===== src/rtl/fifo_rd_stream.sv =====
// fifo_rd_stream: turns a FIFO rempty/rinc read port into a valid/ready
// stream through a two-entry head/skid buffer.
module fifo_rd_stream #(
   parameter int DSIZE   = 8,
   parameter int CNTSIZE = 16
) (
   input  logic               rclk,
   input  logic               rrst_n,
   input  logic [DSIZE-1:0]   rdata,
   input  logic               rempty,
   output logic               rinc,
   output logic [DSIZE-1:0]   dout,
   output logic               dout_valid,
   input  logic               dout_ready,
   output logic [1:0]         level,
   output logic [CNTSIZE-1:0] xfer_cnt
);

   typedef enum logic [1:0] {
      EMPTY = 2'd0,
      ONE   = 2'd1,
      TWO   = 2'd2
   } state_e;

   state_e             state_q, state_d;
   logic [DSIZE-1:0]   head_q, head_d;
   logic [DSIZE-1:0]   skid_q, skid_d;
   logic               valid_q;
   logic [CNTSIZE-1:0] cnt_q;
   logic               push, pop;

   // state register and datapath registers
   always_ff @(posedge rclk or negedge rrst_n) begin
      if (!rrst_n) begin
         state_q <= EMPTY;
         head_q  <= '0;
         skid_q  <= '0;
         valid_q <= 1'b0;
         cnt_q   <= '0;
      end else begin
         state_q <= state_d;
         head_q  <= head_d;
         skid_q  <= skid_d;
         valid_q <= (state_d != EMPTY);
         if (pop)
            cnt_q <= cnt_q + 1'b1;
      end
   end

   // next state and buffer contents from push/pop
   always_comb begin
      state_d = state_q;
      head_d  = head_q;
      skid_d  = skid_q;
      unique case (state_q)
         EMPTY: begin
            if (push) begin
               head_d  = rdata;
               state_d = ONE;
            end
         end
         ONE: begin
            if (push && !pop) begin
               skid_d  = rdata;
               state_d = TWO;
            end else if (push && pop) begin
               head_d  = rdata;
            end else if (pop) begin
               state_d = EMPTY;
            end
         end
         TWO: begin
            if (pop) begin
               head_d  = skid_q;
               state_d = ONE;
            end
         end
         default: state_d = EMPTY;
      endcase
   end

   // read request never looks at dout_ready, so no ready->rinc path exists
   always_comb begin
      rinc       = rrst_n & ~rempty & (state_q != TWO);
      push       = rinc;
      pop        = valid_q & dout_ready;
      dout       = head_q;
      dout_valid = valid_q;
      level      = state_q;
      xfer_cnt   = cnt_q;
   end

endmodule


===== config.mk =====
export PLATFORM = asap7
export DESIGN_NAME = fifo_rd_stream
export DESIGN_NICKNAME = d
export VERILOG_FILES = /design/src/rtl/fifo_rd_stream.sv
export SDC_FILE = /design/constraint.sdc
export NUM_CORES = 1
export LEC_CHECK = 0
export BUFFER_PORTS_ARGS = -buffer_cell BUFx3_ASAP7_75t_R
export CAP_MARGIN = 15
export CELL_PAD_IN_SITES_DETAIL_PLACEMENT = 0
export CELL_PAD_IN_SITES_GLOBAL_PLACEMENT = 2
export CORE_MARGIN = 0.75
export CORE_UTILIZATION = 35
export CORNER = BC
export CTS_BUF_LIST = BUFx8_ASAP7_75t_R
export DETAILED_ROUTE_END_ITERATION = 8
export MAX_ROUTING_LAYER = M5
export PLACE_DENSITY_LB_ADDON = 0.05
export SYNTH_ARGS = -nofsm -noshare
export SYNTH_HDL_FRONTEND = slang
export SYNTH_SLANG_ARGS = --single-unit

===== constraint.sdc =====
# times in ps, capacitances in fF
create_clock -name rclk -period 171 [get_ports rclk]
set_clock_uncertainty 20 [all_clocks]
set_input_delay 8.55 -clock rclk [delete_from_list [all_inputs] [get_ports rclk]]
set_output_delay 8.55 -clock rclk [all_outputs]
set_load 0.5 [all_outputs]

After elaboration in Yosys (flattened, before gate mapping)
Index checks and enable logic that the tools add are counted.
- memories: 0
- logic and storage cells: 36
- bits in writable memories: 0
- register bits: 35
- output and inout bits: 28
- bits in latches: 0
- input bits: 12
- ROM bits: 0
- $add $sub $neg: 1
- multipliers: 0
- divide/modulo/power cells: 0
- multiplexer cells: 11
- bitwise logic cells: 4
- equality and inequality tests: 7
- $lt $le $gt $ge: 0
- shift operators: 0
- reduce and logical (&&, ||, !) cells: 8
- operators by type and width (operator ; number):
    $mux 8 ; 4
    $pmux 8 s3 ; 1
    $add 16x1->16 const B ; 1
    $mux 2 ; 5
    $ne 2x2->1 const B ; 5
    $pmux 2 s3 ; 1
    $reduce_and 5->1 ; 1
    $and 1x1->1 ; 3
    $reduce_bool 3->1 ; 1
    $eq 2x1->1 const B ; 1
    $eq 2x2->1 const B ; 1
    $logic_and 1x1->1 ; 2
    $logic_not 2->1 ; 1
    $reduce_and 2->1 ; 1
    $reduce_bool 2->1 ; 1
    $logic_not 1->1 ; 1
    $not 1->1 ; 1

Longest topological paths before layout
Gate-level depths: netlist of run 1.
- depth in word-level cells: 8
- depth in mapped cells: 5
- gate-level depth less buffers: 4

Worst setup path after synthesis of run 1
No wires, ideal clock.
- kind: register to register
- from: register cnt_q[2] (netlist: xfer_cnt[2])
- to: register cnt_q[13] (netlist: xfer_cnt[13])
- setup time: 15.2 ps
- buffers on the path: 1
- arrival time: 160.9 ps
- required time: 135.8 ps
- setup slack: -25.1 ps
- cell stages (with the launch flop): 6
- period minus slack after synthesis: 196.1 ps
- cells stage by stage: DFFASRHQNx1 OR2x2 OR5x1 BUFx6f OR5x1 XNOR2x1
- longest elaborated chain between the ends: 1
- RTL lines (item ; RTL line ; text):
    start: declaration ; 29 ; logic [CNTSIZE-1:0] cnt_q;
    start signal: assignment ; 46 ; cnt_q <= cnt_q + 1'b1;
    $add 16x1->16 ; 46 ;
Every way passes these cells.
A chain may end at the register's enable or synchronous reset.

Worst setup path after layout of run 1
- from: register cnt_q[2] (netlist: xfer_cnt[2])
- to: register cnt_q[11] (netlist: xfer_cnt[11])
Same word-level chain as after synthesis.

==> results.toml, run 1 <==
[worst_setup_path]
cp-start-kind = "register"
r2r_start = "xfer_cnt[2]"
critPathCaptureType = "register"
critPathArrivalTime_ps = 196
cp-startpoint = "xfer_cnt[2]"
critical_path_class = "reg -> reg"
critPathRequiredTime_ps = 174
timing.reg2reg.worst_path_depth = 5
cp_max_fo = 3

[floorplanning]
die-area_um2 = 106.9
fp.coreArea_um2 = 76.05
die_w_um = 10.34
start_util_pct = 35.95
die_y_um = 10.34
io_pins = 40
rows = 32

[timing]
rsz0062_at_grt = "yes"
finalSetupViolations = 23
worst_pin_slew_ps = 77.84
hold_violations = 0
fin_tns_setup_ps = -237.5
fin_crit_sh_pct = 112.7
max_freq_mhz = 5189
relSlewSlack_pct = 75.68
min_period_ps = 192.7
fin_ws_ps = -21.71
drv_slew = 0

[yosys]
ys_top_cells_by_area = "DFFASRHQNx1 (49%), INVx1 (5.9%), XNOR2x2 (5.3%), XNOR2x1 (4.5%), OA21x2 (3.7%)"
synth_area_um2 = 27.34
avgSynthCellArea_um2 = 0.1494
yosysSeqAreaShare_pct = 48.53
synthCells = 183
yosysWarnings = 1
synth_cell_type_count = 26
synth-main-ff-cell = "DFFASRHQNx1"
synthArstFlopShare_pct = 100.0
ys_ff_latch = 35
netlist.area_leader.share_pct = 48.53
yosys.area.top_type = "DFFASRHQNx1"

[routing]
wl_m4_um = 27
vias = 2111
ant_nets = 0
routed_wl_um = 552
viasPerCell = 5.512
drt-pass1-iter-count = 2
routedWlPerCell_um = 1.441
drtIter0Drc = 30
drc = 0
wl_m3_um = 255
wl_m2_um = 248

[cells_and_area]
regArea_um2 = 13.27
layout-drive-gt1-share_pct = 46.39
area_growth_pct = 50.03
insertedDiodeCount = 0
mostFrequentLayoutCell = "BUFx3"
fin_nets = 330
layout_common_cells = "BUFx3 (62), INVx1 (37), DFFASRHQNx1 (35), TIEHIx1 (35), BUFx2 (27)"
multi_input_area_um2 = 12.00
final.fill_count = 429
fin_area_um2 = 41.01

[clocking]
cts-buffers-inserted = 5
cts.sinks = 35
clock_latency_ps = 36
cts_buffer_depth = 2
clkTransAtPathRegs_ps = 12
htree_levels = 2
cts-root-buf = "BUFx8"
cts_tree = "done"

[placed_design]
placedInstanceArea_um2 = 36.06
hpwl_um = 396.2
io_buffers = 39
finalWeightedCongestion = 0.5643

[min_path]
hp-class = "in -> reg"
min_from = "rdata[5]"
hold-path-cell-count = 6

[global_route]
overflow = 0
track_usage_pct = 8.719
grt_max_degree = 34
grt_pass1_vias = 2042
grt_pass1_wl_um = 925

[run_status]
status = "finished with violations"
violations = "negative setup slack"

[flow_run]
maxCapViolCount = 0

[power]
ir_drop_mv = 7.902
p_per_area_mw_per_mm2 = 42910
leakage_nw = 22.76
[where the power goes]
part           internal [mW]  switching (mW)
Clock                  0.186           0.109
Sequential             0.489          0.0787
Combinational          0.524           0.373
[cell usage after synthesis (2+ instances only)]
master	n
BUFx2	8
OR2x2	5
NOR2x1	2
NAND2x1	2
OR4x1	10
OR4x2	2
XNOR2x1	7
AND2x2	2
AO21x1	5
OA21x2	10
OR5x1	6
XNOR2x2	9
AOI21x1	8
AND3x1	9
OR3x1	9
OAI21x1	8
DFFASRHQNx1	35
INVx1	37
AND4x1	2
[layer usage]
layer  GRT usage [%]  share of wire [%]
M7                 -                  0
M2             16.21                 45
M3             12.42                 46
M5             2.305                3.6
M6                 -                  0
M4             1.910                4.9
[worst max-delay path, cell delays in order, from the launching register on]
cell and delay [ps]:
DFFASRHQNx1 42, OR2x2 19, OR5x1 30, BUFx3 17, OR5x1 29, XNOR2x2 21
[path summary, 6_finish.rpt]
| check | endpoint | slack, ps |
|---|---|---|
| setup / recovery | xfer_cnt[11] | -22 |
| hold / removal | skid_q[5] | 3 |
| setup reg to reg | xfer_cnt[11] | -22 |
| hold reg to reg | skid_q[5] | 18 |
| max in group asynchronous | skid_q[3] | 67 |
| min in group asynchronous | level[0] | 9 |
[area by class of cell]
type	count	area share (%)
sequential	35	32.35
inverter	37	4.017
clock buffer	7	2.986
tie	35	3.733
multi-input combinational	101	29.26
clock inverter	1	0.1066
tap	64	4.550
timing repair buffer	103	23.00
[state kept, by name, summed over array words and instances, names as in the netlist]
register and cells:
dout_valid 1, xfer_cnt 16, skid_q 8, dout 8, level 2
[per-stage QoR]
step / total power, mW / setup slack, ps / std cells / util (%) / hold slack, ps
2_1_floorplan: 1.061 / -24.52 / 217 / - / -28.35
3_3_place_gp: 1.364 / -25.14 / 339 / 47.41 / -10.27
3_5_place_dp: 1.365 / -25.97 / 339 / 47.41 / -10.39
4_1_cts: 1.760 / -21.92 / 382 / 53.59 / 2.797
5_1_grt: 1.827 / -27.41 / 383 / 53.93 / 3.686
6_report: 1.760 / -21.71 / 383 / 53.93 / 2.813
[what timing repair did]
action / CTS / global route
hold buffers: 27 / 0
pin swaps: 18 / 3
endpoints found under the setup margin: 24 / 31
resized for setup: 12 / 6
hold endpoints to repair: 53 / 0
cloned: 0 / 1
setup buffers: 8 / 1
[cells by family after synthesis]
logic type / count (synthesis) / share of synthesized area (%)
other: 1 / 0.1600
AO/OA/AOI/OAI: 32 / 12.59
XOR/XNOR: 17 / 10.35
buffers and inverters: 46 / 8.587
flip-flops: 35 / 48.53
AND/OR/NAND/NOR: 52 / 19.79
Power figures use the tool's default switching activity.
==> run 2, diff against run 1 <==
--- a/config.mk
+++ b/config.mk
@@ -9,8 +9,9 @@
 export CAP_MARGIN = 15
 export CELL_PAD_IN_SITES_DETAIL_PLACEMENT = 0
 export CELL_PAD_IN_SITES_GLOBAL_PLACEMENT = 2
+export CORE_ASPECT_RATIO = 1.2
 export CORE_MARGIN = 0.75
-export CORE_UTILIZATION = 35
+export CORE_UTILIZATION = 38
 export CORNER = BC
 export CTS_BUF_LIST = BUFx8_ASAP7_75t_R
 export DETAILED_ROUTE_END_ITERATION = 8
==> constraint.sdc (replaced) <==
# times in ps, capacitances in fF
create_clock -name rclk -period 180 [get_ports rclk]
set_clock_uncertainty 20 [all_clocks]
set_input_delay 9 -clock rclk [delete_from_list [all_inputs] [get_ports rclk]]
set_output_delay 9 -clock rclk [all_outputs]
set_load 0.5 [all_outputs]
==> run 2 against run 1 <==
Against the previous run:
- the run still ends with negative setup slack unresolved
- wire length is 3.1% lower
- sequential share of layout area is 1.6 points higher
- core utilization is 1.1 points higher
- maximum frequency is 2.4% lower
- global-route usage is 0.58 points higher
- sequential cell count stayed put
- first-iteration DRC count is 57% lower
- non-clock buffer count is 12 lower
- register-to-register slack better by 4 ps
- critical path type unchanged
==> results.toml, run 2 (synthesis gave the netlist of run 1 again) <==
[run_status]
status = "finished with violations"
violations = "negative setup slack"

[clocking]
cts_buffer_depth = 2
cts.sinks = 35
cts_tree = "done"
htree_levels = 2
cts-root-buf = "BUFx8"
clock_latency_ps = 36
cts-buffers-inserted = 5
clkTransAtPathRegs_ps = 12

[routing]
wl_m4_um = 36
vias = 2105
viasPerCell = 5.613
drc = 0
ant_nets = 0
wl_m2_um = 221
routed_wl_um = 535
drt-pass1-iter-count = 2
drtIter0Drc = 13
routedWlPerCell_um = 1.427
wl_m3_um = 260

[worst_setup_path]
timing.reg2reg.worst_path_depth = 5
critPathArrivalTime_ps = 200
cp-start-kind = "register"
reg2reg_to = "xfer_cnt[15]"
cp-startpoint = "xfer_cnt[3]"
cp_max_fo = 6
critical_path_class = "reg -> reg"
r2r_setup_slack_ps = -17
critPathRequiredTime_ps = 182
r2r_start = "xfer_cnt[3]"
critPathCaptureType = "register"

[power]
p_int_mw = 1.026
p_per_area_mw_per_mm2 = 39600
finalPower_mw = 1.546
p_clk_share_pct = 16.1
p_switching_mw = 0.5198
leakage_nw = 20.55
ir_drop_mv = 8.299
p_sw_share_pct = 33.63
comb_power_share_pct = 49.0
seqPwrFrac_pct = 34.9

[floorplanning]
fp.coreArea_um2 = 70.89
io_pins = 40
die_w_um = 9.242
start_util_pct = 38.56
die_y_um = 10.79
rows = 34
die-area_um2 = 99.72

[cells_and_area]
fin_area_um2 = 39.03
area_growth_pct = 42.78
multi_input_area_um2 = 11.71
layout-drive-gt1-share_pct = 43.32
layout_common_cells = "BUFx3 (61), INVx1 (37), DFFASRHQNx1 (35), TIEHIx1 (35), BUFx2 (26)"
mostFrequentLayoutCell = "BUFx3"
final_cells = 375
regArea_um2 = 13.27
fin_nets = 318
largest_reg_flops = 16
final.fill_count = 432
insertedDiodeCount = 0

[timing]
worst_pin_slew_ps = 64.91
hold_violations = 0
fin_ws_ps = -17.46
max_freq_mhz = 5064
hold-worst-slack_ps = 0.6164
min_period_ps = 197.5
rsz0062_at_grt = "yes"
finalSetupViolations = 10
relSlewSlack_pct = 79.71
drv_slew = 0
fin_crit_sh_pct = 109.7

[global_route]
track_usage_pct = 9.295
grt_pass1_vias = 1990
grt_max_degree = 30
overflow = 0
grt_pass1_wl_um = 905

[min_path]
hp-class = "in -> async"

[flow_run]
maxCapViolCount = 0

[placed_design]
io_buffers = 39
hpwl_um = 383.9
finalWeightedCongestion = 0.5769
dp.cells = 340
placedInstanceArea_um2 = 35.85
place_ws_ps = -22.69
==> run 2: cell type report <==
class                   count  area share [%]
clock buffers               5           2.241
clock inverters             3          0.5977
inverters                  37           4.146
multi-input cells         101           30.00
flip-flops and latches     35           33.99
well taps                  68           5.080
tie cells                  35           3.922
repair buffers             91           20.02
==> run 2: worst max path at each step <==
stage               depth (start not counted)  slack [ps]           end
detailed placement                          5         -23  xfer_cnt[15]
floorplan                                   5         -16  xfer_cnt[13]
global placement                            5         -20  xfer_cnt[15]
finish                                      5         -17  xfer_cnt[15]
global route                                5         -24  xfer_cnt[12]
CTS                                         5         -18  xfer_cnt[15]
==> run 2: metrics by stage <==
step / TNS, ps / utilization (%)
after floorplan: -110.5 / -
after CTS: -128.2 / 54.81
after global routing: -198.2 / 55.06
after global placement: -143.6 / 50.58
after detailed placement: -171.0 / 50.58
final: -122.5 / 55.06
==> run 2: layer usage <==
layer	part of all wire, %	global-route usage [%]	up-vias
M5	3.2	2.316	0
M3	49	14.40	103
M1	-	-	806
M6	0	-	0
M2	41	15.78	1173
M7	0	-	-
M4	6.7	2.310	23
==> run 2: power by group through the flow <==
| stage | Clock [mW] | Combinational [mW] | Sequential (mW) |
|---|---|---|---|
| 6_report | 0.249 | 0.758 | 0.539 |
| 5_1_grt | 0.264 | 0.798 | 0.549 |
| 4_1_cts | 0.254 | 0.754 | 0.540 |
| 3_5_place_dp | 0 | 0.737 | 0.547 |
| 3_3_place_gp | 0 | 0.737 | 0.544 |
| 2_1_floorplan | 0 | 0.460 | 0.547 |
==> run 2: repair_timing <==
action | 4_1_cts | 5_1_grt
hold buffers | 26 | 0
pin swaps | 3 | 1
setup buffers | 0 | 1
hold endpoints to repair | 54 | 0
setup endpoints to repair | 12 | 21
gates resized for setup | 0 | 3
==> run 2: critical path: stages, from the launching register on <==
cell and delay [ps]:
DFFASRHQNx1 43, OR2x2 19, OR5x1 37, BUFx6f 19, OR5x1 34, XNOR2x1 10
==> run 3, diff against run 2 <==
--- a/config.mk
+++ b/config.mk
@@ -5,13 +5,14 @@
 export SDC_FILE = /design/constraint.sdc
 export NUM_CORES = 1
 export LEC_CHECK = 0
+export ABC_AREA = 1
 export BUFFER_PORTS_ARGS = -buffer_cell BUFx3_ASAP7_75t_R
 export CAP_MARGIN = 15
 export CELL_PAD_IN_SITES_DETAIL_PLACEMENT = 0
 export CELL_PAD_IN_SITES_GLOBAL_PLACEMENT = 2
 export CORE_ASPECT_RATIO = 1.2
 export CORE_MARGIN = 0.75
-export CORE_UTILIZATION = 38
+export CORE_UTILIZATION = 39
 export CORNER = BC
 export CTS_BUF_LIST = BUFx8_ASAP7_75t_R
 export DETAILED_ROUTE_END_ITERATION = 8
==> run 3 against run 2 <==
Against the previous run:
- the run now ends clean
- worst setup slack improved by 23 ps
- power fell by 8.2%
- clock power rose by 2%
- sequential cell count did not move
- first-iteration DRC count fell by 15%
- core utilization rose by 0.90 points
- maximum frequency rose by 13%
- combinational power fell by 10%
- area after synthesis rose by 4.4%
- non-clock buffer count fell by 3
- critical path type unchanged
- largest power group unchanged
==> results.toml, run 3 <==
[run_status]
status = "complete, no violations"

[routing]
drc = 0
wl_m2_um = 191
vias = 1969
drtIter0Drc = 11
wl_m3_um = 247
drt-pass1-iter-count = 2
wl_m4_um = 26
viasPerCell = 5.088
routed_wl_um = 482
ant_nets = 0
routedWlPerCell_um = 1.245

[clocking]
cts.repair.resized = 0
cts_buffer_depth = 2
cts-root-buf = "BUFx8"
cts_tree = "done"
htree_levels = 2
clock_latency_ps = 36
cts-buffers-inserted = 5
cts.sinks = 35
clkTransAtPathRegs_ps = 12

[worst_setup_path]
critPathCaptureType = "register"
critPathArrivalTime_ps = 175
path_buf_inv = 1
worstPathCellList = "BUFx3 > AO21x1 > OAI21x1 > OAI21x1"
cp-start-kind = "register"
crit_top_cell = "OAI21x1"
crit_slowest_cell = "DFFASRHQNx1"
critPathRequiredTime_ps = 181
cp_max_fo = 8
critical_path_class = "reg -> reg"
crit_family = "compound AO/OA/AOI/OAI gates"
slowest_delay_ps = 52

[floorplanning]
die-area_um2 = 101.2
die_w_um = 9.310
rows = 34
fp.coreArea_um2 = 71.38
die_y_um = 10.87
io_pins = 40
start_util_pct = 39.99

[yosys]
synth_cell_type_count = 23
synth_area_um2 = 28.55
synth_commonest_cells = "NOR2x1 (39), DFFASRHQNx1 (35), INVx1 (31)"
synthArstFlopShare_pct = 100.0
ys_top_cells_by_area = "DFFASRHQNx1 (46%), NOR2x1 (12%), OAI21x1 (7.8%), XOR2x2 (5.6%), AO21x1 (5.2%)"
yosys.area.top_type = "DFFASRHQNx1"
synthCells = 194
yosysWarnings = 1
avgSynthCellArea_um2 = 0.1472
synth-main-ff-cell = "DFFASRHQNx1"
synth.most_common_cell = "NOR2x1"
netlist.area_leader.share_pct = 46.48
yosysSeqAreaShare_pct = 46.48
ys_ff_latch = 35

[cells_and_area]
layout-drive-gt1-share_pct = 37.62
insertedDiodeCount = 0
fin_nets = 331
layout_common_cells = "BUFx3 (55), NOR2x1 (39), DFFASRHQNx1 (35), TIEHIx1 (35), INVx1 (31)"
area_growth_pct = 39.94
largest_reg_flops = 16
final.fill_count = 441
mostFrequentLayoutCell = "BUFx3"
fin_area_um2 = 39.95

[timing]
max_freq_mhz = 5748
rsz0062_at_grt = "yes"
drv_slew = 0
hold_violations = 0
hold-worst-slack_ps = 1.091
min_period_ps = 174.0
relSlewSlack_pct = 76.69
fin_crit_sh_pct = 96.66
finalSetupViolations = 0
worst_pin_slew_ps = 74.61

[global_route]
grt_max_degree = 34
grt_pass1_wl_um = 829
track_usage_pct = 8.112
grt_pass1_vias = 2020
overflow = 0

[power]
ir_drop_mv = 6.848
p_per_area_mw_per_mm2 = 35540
leakage_nw = 20.15

[min_path]
hp-class = "in -> reg"

[placed_design]
finalWeightedCongestion = 0.5494
hpwl_um = 356.3
io_buffers = 39
placedInstanceArea_um2 = 36.48

[flow_run]
maxCapViolCount = 0
==> run 3: changes by cell type after synthesis, sizes merged, moves of 6 or more <==
cell | before | now
XNOR2 | 16 | 0
NAND3 | 0 | 7
XOR2 | 1 | 10
OR3 | 10 | 0
AOI21 | 8 | 2
NOR2 | 2 | 41
AO21 | 5 | 18
OAI21 | 8 | 19
OA21 | 10 | 4
OR5 | 6 | 0
OR4 | 12 | 0
AND3 | 9 | 1
==> run 3: report_power, final <==
part           leakage, nW  internal, mW  switching, mW
clock                0.946         0.152          0.100
combinational         15.3         0.347          0.334
sequential            3.93         0.416         0.0701
total                 20.2         0.916          0.504
==> run 3: cell families (layout without fill, tap and decap cells) <==
group,count (synthesis),after routing,synth area share (%)
flip-flops,35,35,46.48
AND/OR/NAND/NOR,66,66,24.36
AO/OA/AOI/OAI,43,43,15.58
other,1,35,0.1532
XOR/XNOR,10,10,5.618
buffers and inverters,39,130,7.814
==> run 3: cell type report <==
cell class	count	area, um^2	share of cell area, %
flip-flops and latches	35	13.27	33.21
multi-input cells	119	13.01	32.55
repair buffers	88	7.436	18.61
well taps	68	1.983	4.964
inverters	35	1.618	4.051
tie cells	35	1.531	3.832
clock buffers	6	1.050	2.628
clock inverters	1	0.05832	0.1460
==> run 3: metal layers <==
layer / GRT usage (%) / share of wire (%) / vias up
M6: - / 0 / 0
M3: 13.20 / 51 / 67
M2: 12.65 / 40 / 1065
M1: - / - / 812
M7: - / 0 / -
M4: 2.297 / 5.4 / 25
M5: 2.131 / 3.5 / 0
==> run 3: what timing repair did <==
item	CTS	global route
setup buffers	0	2
setup endpoints to repair	0	10
hold buffers	30	0
hold endpoints to repair	56	0
==> run 3: worst paths after layout <==
path / startpoint / end / slack, ps / cells after the start
max in group asynchronous: rrst_n / dout[5] / 85 / 6
worst max-delay path: level[1] / dout[7] / 6 / 4
worst max register to register: level[1] / dout[7] / 6 / 4
min in group asynchronous: rrst_n / dout_valid / 10 / 5
worst min register to register: dout[0] / dout[0] / 25 / 3
worst min-delay path: dout_ready / xfer_cnt[1] / 1 / 5
==> run 3: worst min-delay path: stages <==
cell and delay (ps):
BUFx2 10, BUFx3 12, NAND2x1 7, NOR2x1 18, NOR2x1 12
==> run 3: per-stage QoR <==
stage          power (mW)  std cells  setup TNS (ps)  util, %  setup slack, ps
2_1_floorplan      0.9481        228               0        -            3.418
3_3_place_gp        1.157        348               0    51.10            6.564
3_5_place_dp        1.160        348               0    51.10            4.796
4_1_cts             1.428        385               0    55.72            3.036
5_1_grt             1.476        387        -0.09844    55.96         -0.09844
6_report            1.420        387               0    55.96            6.018
